### src/rtl/transform_ctrl_pkg.sv
// Shared types for the 4x4 transform sequencer: state encoding, DC block codes,
// the strobe bundle, and the Moore decode used to build registered outputs.
package transform_ctrl_pkg;

    typedef enum logic [2:0] {
        TC_IDLE   = 3'd0,
        TC_DCONLY = 3'd1,
        TC_IQ     = 3'd2,
        TC_PASS1  = 3'd3,
        TC_PASS2  = 3'd4,
        TC_HOLD   = 3'd5
    } tc_state_e;

    localparam logic [2:0] BT_LUMA16_DC = 3'd1;
    localparam logic [2:0] BT_DC5       = 3'd5;

    typedef struct packed {
        logic       ac_all_0_wr;
        logic       iq_wr;
        logic       dht_wr;
        logic       idct_wr;
        logic       wr_col;
        logic [1:0] wr_idx;
        logic       rd;
        logic       rd_col;
        logic [1:0] rd_idx;
        logic       dht_mode;
        logic       busy;
        logic       valid;
    } tc_out_t;

    function automatic logic is_dc_type(input logic [2:0] bt);
        return (bt == BT_LUMA16_DC) || (bt == BT_DC5);
    endfunction

    function automatic tc_out_t decode(input tc_state_e st, input logic [1:0] cnt, input logic dc);
        tc_out_t o;
        o          = '0;
        o.busy     = (st != TC_IDLE);
        o.dht_mode = o.busy && dc;
        case (st)
            TC_DCONLY: o.ac_all_0_wr = 1'b1;
            TC_IQ: begin
                o.iq_wr  = 1'b1;
                o.wr_idx = cnt;
            end
            TC_PASS1, TC_PASS2: begin
                // Read and write the same line: the bank read is combinational.
                o.rd      = 1'b1;
                o.rd_col  = (st == TC_PASS1);
                o.wr_col  = (st == TC_PASS1);
                o.rd_idx  = cnt;
                o.wr_idx  = cnt;
                o.dht_wr  = dc;
                o.idct_wr = !dc;
            end
            TC_HOLD: o.valid = 1'b1;
            default: ;
        endcase
        return o;
    endfunction

endpackage

### src/rtl/transform_ctrl_if.sv
// Control/strobe bundle between the transform sequencer and its neighbours.
// master = sequencer side, slave = front end / bank / reconstruction side.
interface transform_ctrl_if;
    logic       ena;
    logic       start;
    logic [2:0] block_type;
    logic       ac_all_0;
    logic       ack;
    logic       AC_all_0_wr;
    logic       IQ_wr;
    logic       DHT_wr;
    logic       IDCT_wr;
    logic       wr_col;
    logic [1:0] wr_idx;
    logic       rd;
    logic       rd_col;
    logic [1:0] rd_idx;
    logic       dht_mode;
    logic       busy;
    logic       valid;

    modport master (
        input  ena, start, block_type, ac_all_0, ack,
        output AC_all_0_wr, IQ_wr, DHT_wr, IDCT_wr, wr_col, wr_idx,
               rd, rd_col, rd_idx, dht_mode, busy, valid
    );

    modport slave (
        output ena, start, block_type, ac_all_0, ack,
        input  AC_all_0_wr, IQ_wr, DHT_wr, IDCT_wr, wr_col, wr_idx,
               rd, rd_col, rd_idx, dht_mode, busy, valid
    );
endinterface

### src/rtl/transform_ctrl.sv
// Sequencer for one 4x4 transform block: IQ load, column pass, row pass, hold.
// Optional DC-only shortcut enabled by defining TRANSFORM_CTRL_DC_SHORTCUT_EN.
module transform_ctrl
    import transform_ctrl_pkg::*;
(
    input  logic             clk,
    input  logic             rst_n,
    transform_ctrl_if.master bus
);

    tc_state_e  state_q, state_d;
    logic [1:0] cnt_q, cnt_d;
    logic [2:0] bt_q, bt_d;
    tc_out_t    out_q, out_d;
    logic       shortcut;
    logic       accept;

    always_comb begin
        state_d  = state_q;
        cnt_d    = cnt_q;
        bt_d     = bt_q;
        shortcut = 1'b0;
`ifdef TRANSFORM_CTRL_DC_SHORTCUT_EN
        shortcut = bus.ac_all_0 && !is_dc_type(bus.block_type);
`endif
        // HOLD+ack+start re-enters directly so back-to-back blocks have no bubble.
        accept = bus.ena && bus.start &&
                 ((state_q == TC_IDLE) || ((state_q == TC_HOLD) && bus.ack));
        if (accept) begin
            bt_d    = bus.block_type;
            cnt_d   = 2'd0;
            state_d = shortcut ? TC_DCONLY : TC_IQ;
        end else if (bus.ena) begin
            case (state_q)
                TC_IDLE:   ;
                TC_DCONLY: state_d = TC_HOLD;
                TC_IQ: begin
                    cnt_d = cnt_q + 2'd1;
                    if (cnt_q == 2'd3) state_d = TC_PASS1;
                end
                TC_PASS1: begin
                    cnt_d = cnt_q + 2'd1;
                    if (cnt_q == 2'd3) state_d = TC_PASS2;
                end
                TC_PASS2: begin
                    cnt_d = cnt_q + 2'd1;
                    if (cnt_q == 2'd3) state_d = TC_HOLD;
                end
                TC_HOLD: if (bus.ack) state_d = TC_IDLE;
                default: state_d = TC_IDLE;
            endcase
        end
        // Decode the next state so strobes come out of flops aligned with the state.
        out_d = decode(state_d, cnt_d, is_dc_type(bt_d));
    end

    always_ff @(posedge clk or negedge rst_n) begin
        if (!rst_n) begin
            state_q <= TC_IDLE;
            cnt_q   <= 2'd0;
            bt_q    <= 3'd0;
            out_q   <= '0;
        end else begin
            state_q <= state_d;
            cnt_q   <= cnt_d;
            bt_q    <= bt_d;
            out_q   <= out_d;
        end
    end

    assign bus.AC_all_0_wr = out_q.ac_all_0_wr;
    assign bus.IQ_wr       = out_q.iq_wr;
    assign bus.DHT_wr      = out_q.dht_wr;
    assign bus.IDCT_wr     = out_q.idct_wr;
    assign bus.wr_col      = out_q.wr_col;
    assign bus.wr_idx      = out_q.wr_idx;
    assign bus.rd          = out_q.rd;
    assign bus.rd_col      = out_q.rd_col;
    assign bus.rd_idx      = out_q.rd_idx;
    assign bus.dht_mode    = out_q.dht_mode;
    assign bus.busy        = out_q.busy;
    assign bus.valid       = out_q.valid;

endmodule
### src/flat_wrapper.sv
// flat-port wrapper written by rule: the top's interface ports become plain ports
module transform_ctrl_flat import transform_ctrl_pkg::*;
  (clk, rst_n, bus_ena, bus_start, bus_block_type, bus_ac_all_0, bus_ack, bus_AC_all_0_wr, bus_IQ_wr, bus_DHT_wr, bus_IDCT_wr, bus_wr_col, bus_wr_idx, bus_rd, bus_rd_col, bus_rd_idx, bus_dht_mode, bus_busy, bus_valid);
  transform_ctrl_if bus_i ();
  input  logic clk;
  input  logic rst_n;
  input wire logic [$bits(bus_i.ena)-1:0] bus_ena;
  input wire logic [$bits(bus_i.start)-1:0] bus_start;
  input wire logic [$bits(bus_i.block_type)-1:0] bus_block_type;
  input wire logic [$bits(bus_i.ac_all_0)-1:0] bus_ac_all_0;
  input wire logic [$bits(bus_i.ack)-1:0] bus_ack;
  output wire logic [$bits(bus_i.AC_all_0_wr)-1:0] bus_AC_all_0_wr;
  output wire logic [$bits(bus_i.IQ_wr)-1:0] bus_IQ_wr;
  output wire logic [$bits(bus_i.DHT_wr)-1:0] bus_DHT_wr;
  output wire logic [$bits(bus_i.IDCT_wr)-1:0] bus_IDCT_wr;
  output wire logic [$bits(bus_i.wr_col)-1:0] bus_wr_col;
  output wire logic [$bits(bus_i.wr_idx)-1:0] bus_wr_idx;
  output wire logic [$bits(bus_i.rd)-1:0] bus_rd;
  output wire logic [$bits(bus_i.rd_col)-1:0] bus_rd_col;
  output wire logic [$bits(bus_i.rd_idx)-1:0] bus_rd_idx;
  output wire logic [$bits(bus_i.dht_mode)-1:0] bus_dht_mode;
  output wire logic [$bits(bus_i.busy)-1:0] bus_busy;
  output wire logic [$bits(bus_i.valid)-1:0] bus_valid;
  assign bus_i.ena = bus_ena;
  assign bus_i.start = bus_start;
  assign bus_i.block_type = bus_block_type;
  assign bus_i.ac_all_0 = bus_ac_all_0;
  assign bus_i.ack = bus_ack;
  assign bus_AC_all_0_wr = bus_i.AC_all_0_wr;
  assign bus_IQ_wr = bus_i.IQ_wr;
  assign bus_DHT_wr = bus_i.DHT_wr;
  assign bus_IDCT_wr = bus_i.IDCT_wr;
  assign bus_wr_col = bus_i.wr_col;
  assign bus_wr_idx = bus_i.wr_idx;
  assign bus_rd = bus_i.rd;
  assign bus_rd_col = bus_i.rd_col;
  assign bus_rd_idx = bus_i.rd_idx;
  assign bus_dht_mode = bus_i.dht_mode;
  assign bus_busy = bus_i.busy;
  assign bus_valid = bus_i.valid;
  transform_ctrl u_core (.clk(clk), .rst_n(rst_n), .bus(bus_i));
endmodule
### config.mk
export PLATFORM = ihp-sg13g2
export DESIGN_NAME = transform_ctrl_flat
export DESIGN_NICKNAME = d
export VERILOG_FILES = /design/src/rtl/transform_ctrl_pkg.sv /design/src/rtl/transform_ctrl_if.sv /design/src/rtl/transform_ctrl.sv /design/src/flat_wrapper.sv
export SDC_FILE = /design/constraint.sdc
export NUM_CORES = 1
export LEC_CHECK = 0
export ABC_AREA = 1
export BUFFER_PORTS_ARGS = -buffer_cell sg13g2_buf_2
export CAP_MARGIN = 25
export CORE_MARGIN = 20
export CORE_UTILIZATION = 40
export DETAILED_ROUTE_END_ITERATION = 7
export GPL_ROUTABILITY_DRIVEN = 0
export HOLD_SLACK_MARGIN = 0.06
export PLACE_DENSITY = 0.66
export SLEW_MARGIN = 5
export SYNTH_ARGS = -nofsm -noshare
export SYNTH_HDL_FRONTEND = slang
export SYNTH_SLANG_ARGS = --single-unit
### constraint.sdc
create_clock -name clk -period 0.9 [get_ports clk]
set_input_delay 0.045 -clock clk [delete_from_list [all_inputs] [get_ports clk]]
set_output_delay 0.045 -clock clk [all_outputs]
set_load 0.01 [all_outputs]
# Yosys cells after proc, flatten, opt, wreduce, memory -nomap -nowiden
# Cells that the tools add are included.
[totals]
regBits = 22
latchBits = 0
ram_bits = 0
mem_bits_ro = 0
out_inout_bits = 14
memories = 0
[op_classes]
addsub = 1
n_mul = 0
div = 0
n_lt_le_gt_ge = 0
n_eq_ne = 13
shift = 0
n_mux = 17
n_bitwise = 0
n_reduce_logical = 12
[ops]
columns = ["op", "count"]
rows = [
  ["two-way mux 3 bit", 8],
  ["case mux 3 bit (6 select lines)", 1],
  ["equality test 3 bit (second input constant)", 5],
  ["equality test 3 x 2 -> 1 bit (second input constant)", 4],
  ["equality test 3 x 1 -> 1 bit (second input constant)", 3],
  ["two-way mux 2 bit", 4],
  ["OR reduction 3 bit", 2],
  ["logical AND 1 bit", 4],
  ["two-way mux 4 bit", 1],
  ["logical NOT 3 bit", 1],
  ["two-way mux 1 bit", 3],
  ["nonzero test 3 bit", 1],
  ["adder 2 x 1 -> 2 bit (second input constant)", 1],
  ["equality test 2 bit (second input constant)", 1],
  ["logical OR 1 bit", 2],
  ["OR reduction 2 bit", 1],
  ["logical NOT 1 bit", 1],
]

# Depth between registers and ports, before layout
# Gate-level depths: netlist of the first run.
[depth]
depth_word = 9
mapped_depth = 10
depth_no_buf = 10

# Least setup slack after synthesis of the first run
# No wires, ideal clock.
[synth_path]
kind = "reg2reg"
startpoint = "register u_core.state_q[0]"
endpoint = "register u_core.out_q (netlist bit u_core.bus.DHT_wr)"
t_arrival_ps = 860
required_ps = 772
path_slack_ps = -88
stages_incl_launch_ff = 8
n_path_buf = 0
period_less_slack_ps = 988
cell_sequence = "dfrbpq_1 nand3_1 inv_1 nand2_2 nor2b_1 nor2b_2 nand3_1 a21oi_1"
[synth_lines]
columns = ["element", "line", "text"]
rows = [
  ["start, declared", "transform_ctrl.sv:11", "tc_state_e state_q, state_d;"],
  ["start signal, assigned", "transform_ctrl.sv:64", "state_q <= state_d;"],
  ["end signal, assigned", "transform_ctrl.sv:67", "out_q <= out_d;"],
  ["end, declared", "transform_ctrl.sv:14", "tc_out_t out_q, out_d;"],
]

==> impl_results.html, run 1 <==
<table>
<tr><th>Metric</th><th>Value</th></tr>
<tr><th colspan="2">Global routing</th></tr>
<tr><td>Number of global-route vias before repair</td><td>864</td></tr>
<tr><td>Global-route wire length before repair</td><td>5160 um</td></tr>
<tr><td>Antenna violations before repair</td><td>0</td></tr>
<tr><td>Maximum number of pins on one net before global-route repair</td><td>9</td></tr>
<tr><td>GRT Total Usage</td><td>4.43%</td></tr>
<tr><td>Residual overflow from global routing</td><td>0</td></tr>
<tr><th colspan="2">Clock tree</th></tr>
<tr><td>CTS tree</td><td>done</td></tr>
<tr><td>Number of buffers created by CTS</td><td>5</td></tr>
<tr><td>Number of sinks on the clock net</td><td>20</td></tr>
<tr><td>Maximum level of the CTS H-tree</td><td>2</td></tr>
<tr><td>CTS Buffer Depth</td><td>2</td></tr>
<tr><td>Cell at the root of the clock tree</td><td>sg13g2_buf_2</td></tr>
<tr><td>Clock latency on the worst-skew pair</td><td>0.20 ns</td></tr>
<tr><td>Clock transition at path regs</td><td>0.06 ns</td></tr>
<tr><th colspan="2">Synthesis</th></tr>
<tr><td>Synth Flop Type</td><td>sg13g2_dfrbpq_1</td></tr>
<tr><td>Synthesized area per cell</td><td>16.6 um2</td></tr>
<tr><td>Count of unique library cells instantiated by Yosys</td><td>18</td></tr>
<tr><td>Most numerous cell types in the synthesized netlist</td><td>sg13g2_nand2_1, sg13g2_dfrbpq_1, sg13g2_inv_1, sg13g2_nand3_1, sg13g2_a21oi_1</td></tr>
<tr><td>Share of the yosys chip area belonging to registers</td><td>59.7%</td></tr>
<tr><td>Post-Synthesis Cell Area</td><td>1640 um2</td></tr>
<tr><td>Dominant cell type by area after synthesis</td><td>sg13g2_dfrbpq_1</td></tr>
<tr><td>Cell with the most instances after synthesis</td><td>sg13g2_nand2_1</td></tr>
<tr><td>Simple-Gate Fraction of Synth Area</td><td>29.1%</td></tr>
<tr><td>Synth Warn #</td><td>1</td></tr>
<tr><td>Proportion of netlist area held by the largest area contributor</td><td>59.7%</td></tr>
<tr><td>Gate Count Post-Synth</td><td>99</td></tr>
<tr><td>Total of flip-flops plus latches after synthesis</td><td>20</td></tr>
<tr><td>Post-synthesis share of cell area spent on xor and xnor gates</td><td>0%</td></tr>
<tr><td>Net count after synthesis</td><td>108</td></tr>
<tr><td>Largest family of logic cells by synthesized area</td><td>simple AND/OR/NAND/NOR gates</td></tr>
<tr><td>Biggest area contributors in the synthesized netlist</td><td>sg13g2_dfrbpq_1, sg13g2_nand2_1, sg13g2_nand3_1</td></tr>
<tr><td>Area fraction in compound gates after synthesis</td><td>5.75%</td></tr>
<tr><td>Multiplexer fraction of the synthesized cell area</td><td>0%</td></tr>
<tr><th colspan="2">Final layout</th></tr>
<tr><td>Fill cell count</td><td>198</td></tr>
<tr><td>Area of the multi-input gates</td><td>691 um2</td></tr>
<tr><td>Area delta synth-&gt;final</td><td>45.0%</td></tr>
<tr><td>Sequential Area</td><td>985 um2</td></tr>
<tr><td>Ratio of cells with drive above 1 in the final layout</td><td>49.7%</td></tr>
<tr><td>Number of nets in the layout</td><td>175</td></tr>
<tr><td>Total inserted antenna cells</td><td>0</td></tr>
<tr><th colspan="2">Route</th></tr>
<tr><td>Via-per-instance ratio</td><td>5.43</td></tr>
<tr><td>Number of detailed-routing iterations run before antenna repair</td><td>4</td></tr>
<tr><td>Remaining antenna violation count after routing</td><td>0</td></tr>
<tr><td>Via Count</td><td>907</td></tr>
<tr><td>Detailed router's first-iteration violation count</td><td>100</td></tr>
<tr><td>Post-route DRC violation count</td><td>0</td></tr>
<tr><td>Aggregate routed wire length</td><td>3510 um</td></tr>
<tr><td>Routed wirelength normalized by instance count</td><td>21.0 um</td></tr>
<tr><th colspan="2">Floorplan</th></tr>
<tr><td>Die extent in x</td><td>104 um</td></tr>
<tr><td>Area enclosed by the die boundary</td><td>10800 um2</td></tr>
<tr><td>Row count</td><td>16</td></tr>
<tr><td>DIE HEIGHT</td><td>104 um</td></tr>
<tr><td>Number of top-level pins</td><td>23</td></tr>
<tr><td>Initial Util</td><td>42.5%</td></tr>
<tr><td>Well Taps</td><td>0</td></tr>
<tr><td>Area of the core</td><td>3860 um2</td></tr>
<tr><th colspan="2">Timing</th></tr>
<tr><td>Setup skew after layout</td><td>0.00736 ns</td></tr>
<tr><td>Setup repair after global routing missed its margin</td><td>true</td></tr>
<tr><td>Slew Viols, Final</td><td>0</td></tr>
<tr><td>Share of the cycle needed by the critical path after routing</td><td>118%</td></tr>
<tr><td>Final worst slack</td><td>-0.161 ns</td></tr>
<tr><td>Total setup violations reported at the end of the flow</td><td>16</td></tr>
<tr><td>Worst slew pin tran</td><td>0.224 ns</td></tr>
<tr><td>Worst max-slew margin expressed relative to the limit</td><td>91.1%</td></tr>
<tr><td>Max-fanout violation count</td><td>0</td></tr>
<tr><td>Final-report hold violation count</td><td>0</td></tr>
<tr><td>Hold Worst Slack</td><td>0.162 ns</td></tr>
<tr><td>Highest attainable clock frequency</td><td>942 MHz</td></tr>
<tr><td>Final min period</td><td>1.06 ns</td></tr>
<tr><th colspan="2">Outcome</th></tr>
<tr><td>Violations in the final reports</td><td>setup timing</td></tr>
<tr><td>Status</td><td>complete, but fails checks</td></tr>
<tr><th colspan="2">Setup path</th></tr>
<tr><td>Critical path fanouts, max</td><td>4</td></tr>
<tr><td>Worst reg2reg startpoint</td><td>u_core.state_q[0]$_DFF_PN0_</td></tr>
<tr><td>CP required</td><td>0.99 ns</td></tr>
<tr><td>Reg-to-reg endpoint</td><td>u_core.bus.busy$_DFF_PN0_</td></tr>
<tr><td>Crit path kind</td><td>flip-flop to flip-flop</td></tr>
<tr><td>FF-to-FF path depth</td><td>11</td></tr>
<tr><td>Flop2flop setup slack</td><td>-0.16 ns</td></tr>
<tr><td>Category of the worst setup path launch point</td><td>flip-flop</td></tr>
<tr><td>Type of element capturing the critical path</td><td>flip-flop</td></tr>
<tr><td>WP data arrival</td><td>1.15 ns</td></tr>
<tr><th colspan="2">Pwr</th></tr>
<tr><td>Maximum resistive drop on vdd</td><td>11.1 mV</td></tr>
<tr><td>Static Leak</td><td>110 nW</td></tr>
<tr><td>Ratio of total power to cell area</td><td>1560 nW/um2</td></tr>
<tr><td>Post-layout power</td><td>3.71 mW</td></tr>
<tr><th colspan="2">Hold path</th></tr>
<tr><td>Endpoint with the worst hold slack</td><td>u_core.bus.DHT_wr$_DFF_PN0_</td></tr>
<tr><td>Hold-critical path depth</td><td>5</td></tr>
<tr><td>Hold_sp</td><td>bus_block_type[0]</td></tr>
<tr><td>Path category of the worst min-delay check</td><td>primary input to flip-flop</td></tr>
<tr><th colspan="2">Place</th></tr>
<tr><td>DPL Wire Length</td><td>2420 um</td></tr>
<tr><td>Count of input and output buffers</td><td>20</td></tr>
<tr><th colspan="2">Run</th></tr>
<tr><td>Max-cap violations</td><td>0</td></tr>
</table>
[repair_timing]
item                                   4_1_cts  5_1_grt
endpoints found under the hold margin        4        0
hold buffers                                 2        0
setup buffers                                9        9
pin swaps                                   19       12
setup endpoints to repair                   14       20
gates resized for setup                     20       19
[how the worst max path moves through the flow]
stage | end | cells after the start | slack, ns | startpoint
2_1_floorplan | u_core.bus.DHT_wr$_DFF_PN0_ | 10 | -0.05 | u_core.state_q[0]$_DFF_PN0_
6_report | u_core.bus.busy$_DFF_PN0_ | 11 | -0.16 | u_core.state_q[0]$_DFF_PN0_
4_1_cts | u_core.bus.rd_idx[0]$_DFF_PN0_ | 10 | -0.14 | u_core.state_q[2]$_DFF_PN0_
3_5_place_dp | u_core.bus.rd_idx[1]$_DFF_PN0_ | 11 | -0.16 | u_core.state_q[0]$_DFF_PN0_
5_1_grt | u_core.bus.DHT_wr$_DFF_PN0_ | 10 | -0.23 | u_core.state_q[1]$_DFF_PN0_
3_3_place_gp | u_core.bus.wr_idx[0]$_DFF_PN0_ | 9 | -0.13 | u_core.cnt_q[1]$_DFF_PN0_
[routing by layer]
layer	vias up	track usage (%)	routed length (um)
Metal4	0	0	240
Metal2	406	13.1	2060
Metal1	461	-	-
Metal5	-	0	0
Metal3	40	5.65	1210
[cell usage in the layout (no fill, tap or decap)]
master                 n
sg13g2_buf_8           1
sg13g2_dfrbpq_2        3
sg13g2_inv_1           7
sg13g2_nand2b_1        2
sg13g2_a21oi_2         7
sg13g2_nor2_1          2
sg13g2_o21ai_1         2
sg13g2_dfrbpq_1       17
sg13g2_a21o_1          1
sg13g2_nor2_2          4
sg13g2_dlygate4sd3_1   2
sg13g2_nor2b_1         3
sg13g2_inv_4           2
sg13g2_nor3_2          1
sg13g2_nor3_1          1
sg13g2_nand2b_2        2
sg13g2_inv_2           4
sg13g2_nand3_1        10
sg13g2_buf_1          31
sg13g2_nand2_1         6
sg13g2_nor2b_2         3
sg13g2_nand2_2        21
sg13g2_buf_4           3
sg13g2_buf_2          32
[through the flow]
step / util, % / worst slack [ns] / TNS, ns / cell area, um2 / std cells
6_report: 61.7 / -0.161 / -1.81 / 2380 / 167
5_1_grt: 61.7 / -0.229 / -3.09 / 2380 / 167
4_1_cts: 58.7 / -0.143 / -1.41 / 2270 / 161
3_5_place_dp: 52.5 / -0.163 / -1.44 / 2030 / 143
3_3_place_gp: 52.5 / -0.133 / -1.05 / 2030 / 143
2_1_floorplan: - / -0.0494 / -0.312 / 1650 / 99
[final cells by class]
| type | count | share of cell area [%] |
|---|---|---|
| Multi-Input combinational cell | 65 | 29.0 |
| Clock buffer | 8 | 2.82 |
| Inverter | 13 | 3.73 |
| Timing Repair Buffer | 61 | 23.0 |
| Sequential cell | 20 | 41.4 |
[worst max-delay path: stages, from the launching register on]
cell and delay [ns]:
sg13g2_dfrbpq_2 0.22, sg13g2_inv_4 0.04, sg13g2_nor2_2 0.04, sg13g2_nand2_2 0.05
sg13g2_nand2_2 0.08, sg13g2_nor2_2 0.07, sg13g2_nand2_2 0.05, sg13g2_nand2_2 0.05
sg13g2_buf_1 0.07, sg13g2_buf_2 0.08, sg13g2_nand3_1 0.10, sg13g2_buf_1 0.11
[report_power, final]
group	total [mW]	internal, mW	switching, mW
clock network	0.342	0.148	0.194
registers	1.80	1.69	0.111
logic	1.57	0.756	0.817
[flip-flops by register name, summed over array words and instances (netlist names)]
signal / cells
u_core.bus.rd: 1
u_core.bt_q: 2
u_core.cnt_q: 2
u_core.bus.AC_all_0_wr: 1
u_core.bus.valid: 1
u_core.bus.IQ_wr: 1
u_core.bus.busy: 1
u_core.state_q: 3
u_core.bus.wr_idx: 2
u_core.bus.IDCT_wr: 1
u_core.bus.dht_mode: 1
u_core.bus.DHT_wr: 1
u_core.bus.rd_idx: 2
u_core.bus.rd_col: 1
[cells by family (layout without fill, tap and decap cells)]
kind of cell	Yosys count	in the layout
compound gates	10	10
flops	20	20
simple gates	55	55
buf+inv	14	82
(Power assumes the default switching activity.)
==> run 2: changes to the inputs <==
--- a/config.mk
+++ b/config.mk
@@ -6,14 +6,14 @@
 export NUM_CORES = 1
 export LEC_CHECK = 0
 export ABC_AREA = 1
-export BUFFER_PORTS_ARGS = -buffer_cell sg13g2_buf_2
 export CAP_MARGIN = 25
 export CORE_MARGIN = 20
 export CORE_UTILIZATION = 40
 export DETAILED_ROUTE_END_ITERATION = 7
+export DONT_BUFFER_PORTS = 1
 export GPL_ROUTABILITY_DRIVEN = 0
 export HOLD_SLACK_MARGIN = 0.06
-export PLACE_DENSITY = 0.66
+export SKIP_LAST_GASP = 1
 export SLEW_MARGIN = 5
 export SYNTH_ARGS = -nofsm -noshare
 export SYNTH_HDL_FRONTEND = slang
==> run 2 against run 1 <==
Compared with the run above: the run still ends with setup timing unresolved; highest routed layer unchanged; sequential power is 4% higher; sequential share of layout area grew 7.0 points; power decreased by 11%; wire length decreased by 19%; die area unchanged; setup slack got worse by 0.0035 ns.
==> impl_results.html, run 2 (synthesis results as in run 1) <==
<table>
<tr><th>Metric</th><th>Value</th></tr>
<tr><th colspan="2">Global routing</th></tr>
<tr><td>Antenna violations before repair</td><td>0 (unchanged)</td></tr>
<tr><td>Number of global-route vias before repair</td><td>657 (was 864)</td></tr>
<tr><td>GRT Total Usage</td><td>3.60% (was 4.43%)</td></tr>
<tr><td>Maximum number of pins on one net before global-route repair</td><td>21 (was 9)</td></tr>
<tr><td>Residual overflow from global routing</td><td>0 (unchanged)</td></tr>
<tr><td>Global-route wire length before repair</td><td>4220 um (was 5160 um)</td></tr>
<tr><th colspan="2">Run</th></tr>
<tr><td>Max-cap violations</td><td>0 (unchanged)</td></tr>
<tr><th colspan="2">Timing</th></tr>
<tr><td>Worst slew pin tran</td><td>0.222 ns (was 0.224 ns)</td></tr>
<tr><td>Max-fanout violation count</td><td>0 (unchanged)</td></tr>
<tr><td>Share of the cycle needed by the critical path after routing</td><td>118% (about the same)</td></tr>
<tr><td>Worst max-slew margin expressed relative to the limit</td><td>91.2% (was 91.1%)</td></tr>
<tr><td>Highest attainable clock frequency</td><td>939 MHz (was 942 MHz)</td></tr>
<tr><td>Final worst slack</td><td>-0.165 ns (was -0.161 ns)</td></tr>
<tr><td>Total setup violations reported at the end of the flow</td><td>16 (unchanged)</td></tr>
<tr><td>Setup skew after layout</td><td>0.00647 ns (was 0.00736 ns)</td></tr>
<tr><td>Setup repair after global routing missed its margin</td><td>true (unchanged)</td></tr>
<tr><td>Final min period</td><td>1.06 ns (about the same)</td></tr>
<tr><td>Slew Viols, Final</td><td>0 (unchanged)</td></tr>
<tr><td>Final-report hold violation count</td><td>0 (unchanged)</td></tr>
<tr><th colspan="2">Place</th></tr>
<tr><td>Number of cells after detailed placement</td><td>119 (was 143)</td></tr>
<tr><td>DPL Wire Length</td><td>2060 um (was 2420 um)</td></tr>
<tr><td>Count of input and output buffers</td><td>0 (was 20)</td></tr>
<tr><td>Total cell area at the placement stage</td><td>1800 um2 (was 2030 um2)</td></tr>
<tr><th colspan="2">Clock tree</th></tr>
<tr><td>Clock latency on the worst-skew pair</td><td>0.18 ns (was 0.20 ns)</td></tr>
<tr><td>Cell at the root of the clock tree</td><td>sg13g2_buf_2 (unchanged)</td></tr>
<tr><td>CTS Buffer Depth</td><td>2 (unchanged)</td></tr>
<tr><td>Maximum level of the CTS H-tree</td><td>2 (unchanged)</td></tr>
<tr><td>CTS tree</td><td>done (unchanged)</td></tr>
<tr><td>Number of buffers created by CTS</td><td>5 (unchanged)</td></tr>
<tr><td>Clock transition at path regs</td><td>0.06 ns (about the same)</td></tr>
<tr><td>Number of sinks on the clock net</td><td>20 (unchanged)</td></tr>
<tr><th colspan="2">Final layout</th></tr>
<tr><td>Ratio of cells with drive above 1 in the final layout</td><td>37.3% (was 49.7%)</td></tr>
<tr><td>Most frequent standard cell in the layout excluding fill and tap cells</td><td>sg13g2_buf_1 (was sg13g2_buf_2)</td></tr>
<tr><td>Total inserted antenna cells</td><td>0 (unchanged)</td></tr>
<tr><td>Most frequent cells in the layout</td><td>sg13g2_buf_1, sg13g2_nand2_2, sg13g2_dfrbpq_1, sg13g2_nand3_1, sg13g2_inv_1 (was sg13g2_buf_2, sg13g2_buf_1, sg13g2_nand2_2, sg13g2_dfrbpq_1, sg13g2_nand3_1)</td></tr>
<tr><td>Total non-filler cell area in the finished layout</td><td>2040 um2 (was 2380 um2)</td></tr>
<tr><td>Register ranked first by flip-flop count</td><td>u_core.state_q (unchanged)</td></tr>
<tr><td>Flip-flop count of the largest register after layout</td><td>3 (unchanged)</td></tr>
<tr><td>Number of nets in the layout</td><td>142 (was 175)</td></tr>
<tr><td>Final std cells w/o fill</td><td>134 (was 167)</td></tr>
<tr><td>Area delta synth-&gt;final</td><td>24.0% (was 45.0%)</td></tr>
<tr><th colspan="2">Setup path</th></tr>
<tr><td>WP data arrival</td><td>1.12 ns (was 1.15 ns)</td></tr>
<tr><td>FF-to-FF path depth</td><td>9 (was 11)</td></tr>
<tr><td>Worst reg2reg startpoint</td><td>u_core.state_q[0]$_DFF_PN0_ (unchanged)</td></tr>
<tr><td>Capture point of the worst path</td><td>u_core.bus.rd_idx[1]$_DFF_PN0_ (was u_core.bus.busy$_DFF_PN0_)</td></tr>
<tr><td>Flop2flop setup slack</td><td>-0.16 ns (about the same)</td></tr>
<tr><td>Reg-to-reg endpoint</td><td>u_core.bus.rd_idx[1]$_DFF_PN0_ (was u_core.bus.busy$_DFF_PN0_)</td></tr>
<tr><td>Crit. Startpoint</td><td>u_core.state_q[0]$_DFF_PN0_ (unchanged)</td></tr>
<tr><td>Critical path fanouts, max</td><td>7 (was 4)</td></tr>
<tr><td>CP required</td><td>0.95 ns (was 0.99 ns)</td></tr>
<tr><td>Crit path kind</td><td>flip-flop to flip-flop (unchanged)</td></tr>
<tr><td>Category of the worst setup path launch point</td><td>flip-flop (unchanged)</td></tr>
<tr><td>Type of element capturing the critical path</td><td>flip-flop (unchanged)</td></tr>
<tr><th colspan="2">Route</th></tr>
<tr><td>Routed wirelength normalized by instance count</td><td>21.1 um (was 21.0 um)</td></tr>
<tr><td>Post-route DRC violation count</td><td>0 (unchanged)</td></tr>
<tr><td>Metal4 Wirelength</td><td>13 um (was 240 um)</td></tr>
<tr><td>Number of detailed-routing iterations run before antenna repair</td><td>4 (unchanged)</td></tr>
<tr><td>Detailed-routed wire length on Metal3</td><td>1010 um (was 1210 um)</td></tr>
<tr><td>Aggregate routed wire length</td><td>2830 um (was 3510 um)</td></tr>
<tr><td>Remaining antenna violation count after routing</td><td>0 (unchanged)</td></tr>
<tr><td>Detailed router's first-iteration violation count</td><td>39 (was 100)</td></tr>
<tr><td>Detailed-routing wirelength on Metal2</td><td>1810 um (was 2060 um)</td></tr>
<tr><td>Via-per-instance ratio</td><td>5.34 (was 5.43)</td></tr>
<tr><td>Via Count</td><td>716 (was 907)</td></tr>
<tr><th colspan="2">Floorplan</th></tr>
<tr><td>Initial Util</td><td>42.5% (unchanged)</td></tr>
<tr><td>Area of the core</td><td>3860 um2 (unchanged)</td></tr>
<tr><td>DIE HEIGHT</td><td>104 um (unchanged)</td></tr>
<tr><td>Well Taps</td><td>0 (unchanged)</td></tr>
<tr><td>Die extent in x</td><td>104 um (unchanged)</td></tr>
<tr><td>Area enclosed by the die boundary</td><td>10800 um2 (unchanged)</td></tr>
<tr><td>Number of top-level pins</td><td>23 (unchanged)</td></tr>
<tr><td>Row count</td><td>16 (unchanged)</td></tr>
<tr><th colspan="2">Pwr</th></tr>
<tr><td>Ratio of total power to cell area</td><td>1620 nW/um2 (was 1560 nW/um2)</td></tr>
<tr><td>Static Leak</td><td>124 nW (was 110 nW)</td></tr>
<tr><td>Net Sw Power</td><td>0.966 mW (was 1.12 mW)</td></tr>
<tr><td>Cell Int Power</td><td>2.32 mW (was 2.59 mW)</td></tr>
<tr><td>Maximum resistive drop on vdd</td><td>9.00 mV (was 11.1 mV)</td></tr>
<tr><td>Portion of total power attributed to sequential cells</td><td>56.9% (was 48.4%)</td></tr>
<tr><td>Part of the total power dissipated in combinational logic</td><td>33.2% (was 42.4%)</td></tr>
<tr><td>Power share of the clock group</td><td>9.9% (was 9.2%)</td></tr>
<tr><td>Switching part of the total power</td><td>29.4% (was 30.2%)</td></tr>
<tr><th colspan="2">Outcome</th></tr>
<tr><td>Status</td><td>complete, but fails checks (unchanged)</td></tr>
<tr><td>Violations in the final reports</td><td>setup timing (unchanged)</td></tr>
<tr><th colspan="2">Hold path</th></tr>
<tr><td>Path category of the worst min-delay check</td><td>primary input to flip-flop (unchanged)</td></tr>
</table>
run 2: cell count changes in the layout (fill, tap and decap cells not counted), moves of 3 or more:
cell            previous run  this run
sg13g2_a21oi_1             0         3
sg13g2_a21oi_2             7         4
sg13g2_buf_1              31        26
sg13g2_buf_2              32         7
run 2: what timing repair did:
action,in CTS,in global routing
hold buffers,1,0
cloned,0,0
setup buffers,4,2
hold endpoints to repair,20,0
setup endpoints to repair,17,18
gates resized for setup,6,22
pin swaps,6,11
run 2: per-stage QoR:
stage	setup slack (ns)	power (mW)	TNS (ns)	util, %	hold slack [ns]
floorplan	-0.0494	2.40	-0.312	-	0.142
global placement	-0.105	2.75	-0.825	46.7	0.150
detailed placement	-0.122	2.77	-0.896	46.7	0.153
CTS	-0.124	3.13	-1.02	49.5	0.0609
global route	-0.229	3.48	-2.71	52.7	0.0824
finish	-0.165	3.29	-1.37	52.7	0.0719
run 2: area by class of cell:
cell class,instances,area [um2]
Fill cell,224,1830
Sequential cell,20,985
Multi-Input combinational cell,65,666
Timing Repair Buffer,28,230
Inverter,13,87.1
Clock buffer,8,67.1
run 2: layer usage:
metal | share of wire [%] | global-route usage [%]
Metal2 | 64 | 10.6
Metal3 | 36 | 4.68
Metal4 | 0.46 | 0
Metal5 | 0 | 0
run 2: power groups by stage:
stage	Clock (mW)	Sequential (mW)	Combinational (mW)
after floorplan	0	1.85	0.555
after global placement	0	1.89	0.858
after detailed placement	0	1.90	0.870
after CTS	0.335	1.88	0.921
after global routing	0.368	1.90	1.21
final	0.326	1.87	1.09
run 2: critical path: stages (launching register included):
cell and delay [ns]:
sg13g2_dfrbpq_2 0.23, sg13g2_buf_1 0.09, sg13g2_nand3_1 0.09, sg13g2_inv_1 0.06, sg13g2_nand2_2 0.06, sg13g2_nor2b_2 0.09, sg13g2_nor2b_2 0.06, sg13g2_nand3_1 0.07
sg13g2_buf_4 0.11, sg13g2_a21oi_1 0.09
run 2: how the worst min path moves through the flow:
stage	startpoint	to	slack [ns]	depth (start not counted)
floorplan	rst_n	u_core.bt_q[0]$_DFF_PN0_	0.14	0
global placement	rst_n	u_core.bus.wr_idx[0]$_DFF_PN0_	0.15	0
detailed placement	rst_n	u_core.bus.wr_idx[0]$_DFF_PN0_	0.15	0
CTS	bus_block_type[0]	u_core.bt_q[0]$_DFF_PN0_	0.06	3
global route	bus_block_type[1]	u_core.bt_q[1]$_DFF_PN0_	0.08	3
finish	bus_block_type[0]	u_core.bt_q[0]$_DFF_PN0_	0.07	3
==> run 3: changes to the inputs <==
--- a/config.mk
+++ b/config.mk
@@ -5,7 +5,6 @@
 export SDC_FILE = /design/constraint.sdc
 export NUM_CORES = 1
 export LEC_CHECK = 0
-export ABC_AREA = 1
 export CAP_MARGIN = 25
 export CORE_MARGIN = 20
 export CORE_UTILIZATION = 40
==> constraint.sdc (replaced) <==
create_clock -name clk -period 1.1 [get_ports clk]
set_input_delay 0.055 -clock clk [delete_from_list [all_inputs] [get_ports clk]]
set_output_delay 0.055 -clock clk [all_outputs]
set_load 0.01 [all_outputs]
==> run 3 against run 2 <==
Compared with the run above: the run now ends clean; first-iteration DRC count decreased by 21%; non-clock buffer count down 8; setup slack better by 0.21 ns; largest cell class unchanged; area after synthesis grew 4.0%; critical endpoint is now u_core.bus.DHT_wr$_DFF_PN0_; via count is 8.7% lower; wire length decreased by 5.6%; clock skew fell by 0.00090 ns; cell count fell by 16%.
==> impl_results.html, run 3 <==
<table>
<tr><th>Metric</th><th>Value</th></tr>
<tr><th colspan="2">Synthesis</th></tr>
<tr><td>Cell with the most instances after synthesis</td><td>sg13g2_dfrbpq_1 (was sg13g2_nand2_1)</td></tr>
<tr><td>Share of the yosys chip area belonging to registers</td><td>57.4% (was 59.7%)</td></tr>
<tr><td>Proportion of netlist area held by the largest area contributor</td><td>57.4% (was 59.7%)</td></tr>
<tr><td>Synth Warn #</td><td>1 (unchanged)</td></tr>
<tr><td>Net count after synthesis</td><td>101 (was 108)</td></tr>
<tr><td>Total of flip-flops plus latches after synthesis</td><td>20 (unchanged)</td></tr>
<tr><td>Biggest area contributors in the synthesized netlist</td><td>sg13g2_dfrbpq_1, sg13g2_nand2_1, sg13g2_nor2_1 (was sg13g2_dfrbpq_1, sg13g2_nand2_1, sg13g2_nand3_1)</td></tr>
<tr><td>Gate Count Post-Synth</td><td>92 (was 99)</td></tr>
<tr><td>Synth Flop Type</td><td>sg13g2_dfrbpq_1 (unchanged)</td></tr>
<tr><td>Count of unique library cells instantiated by Yosys</td><td>26 (was 18)</td></tr>
<tr><td>Most numerous cell types in the synthesized netlist</td><td>sg13g2_dfrbpq_1, sg13g2_nand2_1, sg13g2_nor2_1 (was sg13g2_nand2_1, sg13g2_dfrbpq_1, sg13g2_inv_1, sg13g2_nand3_1, sg13g2_a21oi_1)</td></tr>
<tr><td>Synthesized area per cell</td><td>18.6 um2 (was 16.6 um2)</td></tr>
<tr><td>Dominant cell type by area after synthesis</td><td>sg13g2_dfrbpq_1 (unchanged)</td></tr>
<tr><td>Post-Synthesis Cell Area</td><td>1710 um2 (was 1640 um2)</td></tr>
<tr><th colspan="2">Route</th></tr>
<tr><td>Remaining antenna violation count after routing</td><td>0 (unchanged)</td></tr>
<tr><td>Number of detailed-routing iterations run before antenna repair</td><td>4 (unchanged)</td></tr>
<tr><td>Routed wirelength normalized by instance count</td><td>23.6 um (was 21.1 um)</td></tr>
<tr><td>Detailed router's first-iteration violation count</td><td>31 (was 39)</td></tr>
<tr><td>Via-per-instance ratio</td><td>5.79 (was 5.34)</td></tr>
<tr><td>Aggregate routed wire length</td><td>2670 um (was 2830 um)</td></tr>
<tr><td>Post-route DRC violation count</td><td>0 (unchanged)</td></tr>
<tr><td>Via Count</td><td>654 (was 716)</td></tr>
<tr><th colspan="2">Clock tree</th></tr>
<tr><td>Maximum level of the CTS H-tree</td><td>2 (unchanged)</td></tr>
<tr><td>CTS tree</td><td>done (unchanged)</td></tr>
<tr><td>Cell at the root of the clock tree</td><td>sg13g2_buf_2 (unchanged)</td></tr>
<tr><td>CTS Buffer Depth</td><td>2 (unchanged)</td></tr>
<tr><td>Clock transition at path regs</td><td>0.05 ns (was 0.06 ns)</td></tr>
<tr><td>Number of buffers created by CTS</td><td>5 (unchanged)</td></tr>
<tr><td>Number of sinks on the clock net</td><td>20 (unchanged)</td></tr>
<tr><td>Clock latency on the worst-skew pair</td><td>0.18 ns (about the same)</td></tr>
<tr><th colspan="2">Global routing</th></tr>
<tr><td>Antenna violations before repair</td><td>0 (unchanged)</td></tr>
<tr><td>Number of global-route vias before repair</td><td>671 (was 657)</td></tr>
<tr><td>Global-route wire length before repair</td><td>4250 um (was 4220 um)</td></tr>
<tr><td>GRT Total Usage</td><td>3.65% (was 3.60%)</td></tr>
<tr><td>Residual overflow from global routing</td><td>0 (unchanged)</td></tr>
<tr><td>Maximum number of pins on one net before global-route repair</td><td>21 (unchanged)</td></tr>
<tr><th colspan="2">Setup path</th></tr>
<tr><td>Crit path kind</td><td>flip-flop to flip-flop (unchanged)</td></tr>
<tr><td>Worst reg2reg startpoint</td><td>u_core.state_q[0]$_DFF_PN0_ (unchanged)</td></tr>
<tr><td>FF-to-FF path depth</td><td>7 (was 9)</td></tr>
<tr><td>Reg-to-reg endpoint</td><td>u_core.bus.DHT_wr$_DFF_PN0_ (was u_core.bus.rd_idx[1]$_DFF_PN0_)</td></tr>
<tr><td>Category of the worst setup path launch point</td><td>flip-flop (unchanged)</td></tr>
<tr><td>Critical path fanouts, max</td><td>6 (was 7)</td></tr>
<tr><td>Type of element capturing the critical path</td><td>flip-flop (unchanged)</td></tr>
<tr><td>Flop2flop setup slack</td><td>0.05 ns (was -0.16 ns)</td></tr>
<tr><td>CP required</td><td>1.17 ns (was 0.95 ns)</td></tr>
<tr><td>WP data arrival</td><td>1.12 ns (about the same)</td></tr>
<tr><th colspan="2">Final layout</th></tr>
<tr><td>Number of nets in the layout</td><td>124 (was 142)</td></tr>
<tr><td>Most frequent standard cell in the layout excluding fill and tap cells</td><td>sg13g2_dfrbpq_1 (was sg13g2_buf_1)</td></tr>
<tr><td>Share of the core filled with cells in the final layout</td><td>47.7% (was 52.7%)</td></tr>
<tr><td>Area delta synth-&gt;final</td><td>9.56% (was 24.0%)</td></tr>
<tr><td>Most frequent cells in the layout</td><td>sg13g2_dfrbpq_1, sg13g2_buf_1, sg13g2_buf_2, sg13g2_inv_1, sg13g2_nand2_1 (was sg13g2_buf_1, sg13g2_nand2_2, sg13g2_dfrbpq_1, sg13g2_nand3_1, sg13g2_inv_1)</td></tr>
<tr><td>Fill cell count</td><td>228 (was 224)</td></tr>
<tr><td>Total non-filler cell area in the finished layout</td><td>1870 um2 (was 2040 um2)</td></tr>
<tr><td>Total inserted antenna cells</td><td>0 (unchanged)</td></tr>
<tr><td>Register ranked first by flip-flop count</td><td>u_core.state_q (unchanged)</td></tr>
<tr><td>Flip-flop count of the largest register after layout</td><td>3 (unchanged)</td></tr>
<tr><td>Ratio of cells with drive above 1 in the final layout</td><td>23.9% (was 37.3%)</td></tr>
<tr><th colspan="2">Timing</th></tr>
<tr><td>Worst slew pin tran</td><td>0.223 ns (was 0.222 ns)</td></tr>
<tr><td>Final min period</td><td>1.05 ns (was 1.06 ns)</td></tr>
<tr><td>Worst max-slew margin expressed relative to the limit</td><td>91.1% (was 91.2%)</td></tr>
<tr><td>Setup skew after layout</td><td>0.00557 ns (was 0.00647 ns)</td></tr>
<tr><td>Max-fanout violation count</td><td>0 (unchanged)</td></tr>
<tr><td>Total negative slack for setup checks</td><td>0 ns (was -1.37 ns)</td></tr>
<tr><td>Share of the cycle needed by the critical path after routing</td><td>95.7% (was 118%)</td></tr>
<tr><td>Setup repair after global routing missed its margin</td><td>true (unchanged)</td></tr>
<tr><td>Final-report hold violation count</td><td>0 (unchanged)</td></tr>
<tr><td>Total setup violations reported at the end of the flow</td><td>0 (was 16)</td></tr>
<tr><td>Highest attainable clock frequency</td><td>950 MHz (was 939 MHz)</td></tr>
<tr><td>Slew Viols, Final</td><td>0 (unchanged)</td></tr>
<tr><th colspan="2">Run</th></tr>
<tr><td>Max-cap violations</td><td>0 (unchanged)</td></tr>
<tr><th colspan="2">Hold path</th></tr>
<tr><td>Endpoint with the worst hold slack</td><td>u_core.state_q[2]$_DFF_PN0_ (was u_core.bt_q[0]$_DFF_PN0_)</td></tr>
<tr><td>Path category of the worst min-delay check</td><td>primary input to flip-flop (unchanged)</td></tr>
<tr><td>Hold_sp</td><td>bus_ena (was bus_block_type[0])</td></tr>
<tr><td>Hold-critical path depth</td><td>3 (unchanged)</td></tr>
<tr><th colspan="2">Floorplan</th></tr>
<tr><td>DIE HEIGHT</td><td>105 um (was 104 um)</td></tr>
<tr><td>Initial Util</td><td>43.6% (was 42.5%)</td></tr>
<tr><td>Die extent in x</td><td>105 um (was 104 um)</td></tr>
<tr><td>Well Taps</td><td>0 (unchanged)</td></tr>
<tr><td>Area enclosed by the die boundary</td><td>11100 um2 (was 10800 um2)</td></tr>
<tr><td>Row count</td><td>16 (unchanged)</td></tr>
<tr><td>Number of top-level pins</td><td>23 (unchanged)</td></tr>
<tr><td>Area of the core</td><td>3920 um2 (was 3860 um2)</td></tr>
<tr><th colspan="2">Pwr</th></tr>
<tr><td>Static Leak</td><td>137 nW (was 124 nW)</td></tr>
<tr><td>Maximum resistive drop on vdd</td><td>8.10 mV (was 9.00 mV)</td></tr>
<tr><td>Ratio of total power to cell area</td><td>1380 nW/um2 (was 1620 nW/um2)</td></tr>
<tr><td>Post-layout power</td><td>2.57 mW (was 3.29 mW)</td></tr>
<tr><th colspan="2">Outcome</th></tr>
<tr><td>Status</td><td>finished, final reports clean (was complete, but fails checks)</td></tr>
<tr><th colspan="2">Place</th></tr>
<tr><td>Count of input and output buffers</td><td>0 (unchanged)</td></tr>
<tr><td>DPL Wire Length</td><td>2020 um (was 2060 um)</td></tr>
<tr><td>Total cell area at the placement stage</td><td>1680 um2 (was 1800 um2)</td></tr>
</table>
## run 3: cell count changes in the layout (fill, tap and decap cells not counted), moves of 3 or more
cell / previous run / this run
sg13g2_nand2_2: 20 / 1
sg13g2_buf_1: 26 / 13
sg13g2_nand3_1: 10 / 3
sg13g2_a22oi_1: 0 / 5
sg13g2_nor2b_1: 2 / 6
sg13g2_nor2b_2: 4 / 0
sg13g2_nand2b_1: 3 / 0
sg13g2_o21ai_1: 2 / 5
## run 3: power breakdown
group	total, mW	switching [mW]	internal, mW
Combinational	0.814	0.438	0.376
Clock	0.225	0.135	0.0902
Sequential	1.53	0.144	1.39
## run 3: critical path: stages (launching register included)
cell	delay [ns]
sg13g2_dfrbpq_2	0.22
sg13g2_buf_1	0.10
sg13g2_nand3_1	0.07
sg13g2_a22oi_1	0.15
sg13g2_a21oi_2	0.11
sg13g2_a22oi_1	0.12
sg13g2_buf_4	0.14
sg13g2_nor2_2	0.04
## run 3: logic make-up after synthesis
group           Yosys count  synth area share, %
flops                    20                 57.4
buf+inv                  13                 9.14
xor+xnor                  1                0.850
compound gates           19                 12.0
mux                       1                 1.06
simple gates             38                 19.6
## run 3: layout make-up
| cell class | instances | area [um2] | area share [%] |
|---|---|---|---|
| Multi-Input combinational cell | 59 | 595 | 31.8 |
| Inverter | 9 | 56.2 | 3.01 |
| Timing Repair Buffer | 20 | 185 | 9.89 |
| Clock buffer | 5 | 45.4 | 2.42 |
| Sequential cell | 20 | 989 | 52.9 |
## run 3: how the worst max path moves through the flow
stage                     slack (ns)                         from                              to  cells after the start
after CTS                       0.01  u_core.state_q[2]$_DFF_PN0_  u_core.bus.wr_idx[1]$_DFF_PN0_                      6
after global routing           -0.05  u_core.state_q[0]$_DFF_PN0_    u_core.bus.IDCT_wr$_DFF_PN0_                      6
final                           0.05  u_core.state_q[0]$_DFF_PN0_     u_core.bus.DHT_wr$_DFF_PN0_                      7
after global placement          0.05  u_core.state_q[1]$_DFF_PN0_     u_core.bus.DHT_wr$_DFF_PN0_                      6
after floorplan                 0.11  u_core.state_q[1]$_DFF_PN0_     u_core.bus.DHT_wr$_DFF_PN0_                      8
after detailed placement        0.02  u_core.state_q[2]$_DFF_PN0_  u_core.bus.wr_idx[1]$_DFF_PN0_                      6
## run 3: timing repair
action | in CTS | in global routing
gates resized for setup | 0 | 15
setup buffers | 0 | 4
endpoints found under the hold margin | 22 | 0
hold buffers | 3 | 0
setup endpoints to repair | 0 | 15
## run 3: metal layers
layer	global-route usage [%]	wire (um)	up-vias
Metal1	-	-	361
Metal2	10.1	1570	289
Metal3	5.18	1080	4
Metal4	0	15	0
Metal5	0	0	-
## run 3: metrics by stage
stage                     setup WS, ns  hold WS (ns)  cells
after detailed placement        0.0236         0.160     98
after CTS                       0.0110         0.104    106
final                           0.0478         0.103    113
after global placement          0.0465         0.160     98
after global routing           -0.0494         0.107    113
after floorplan                  0.106         0.151     92
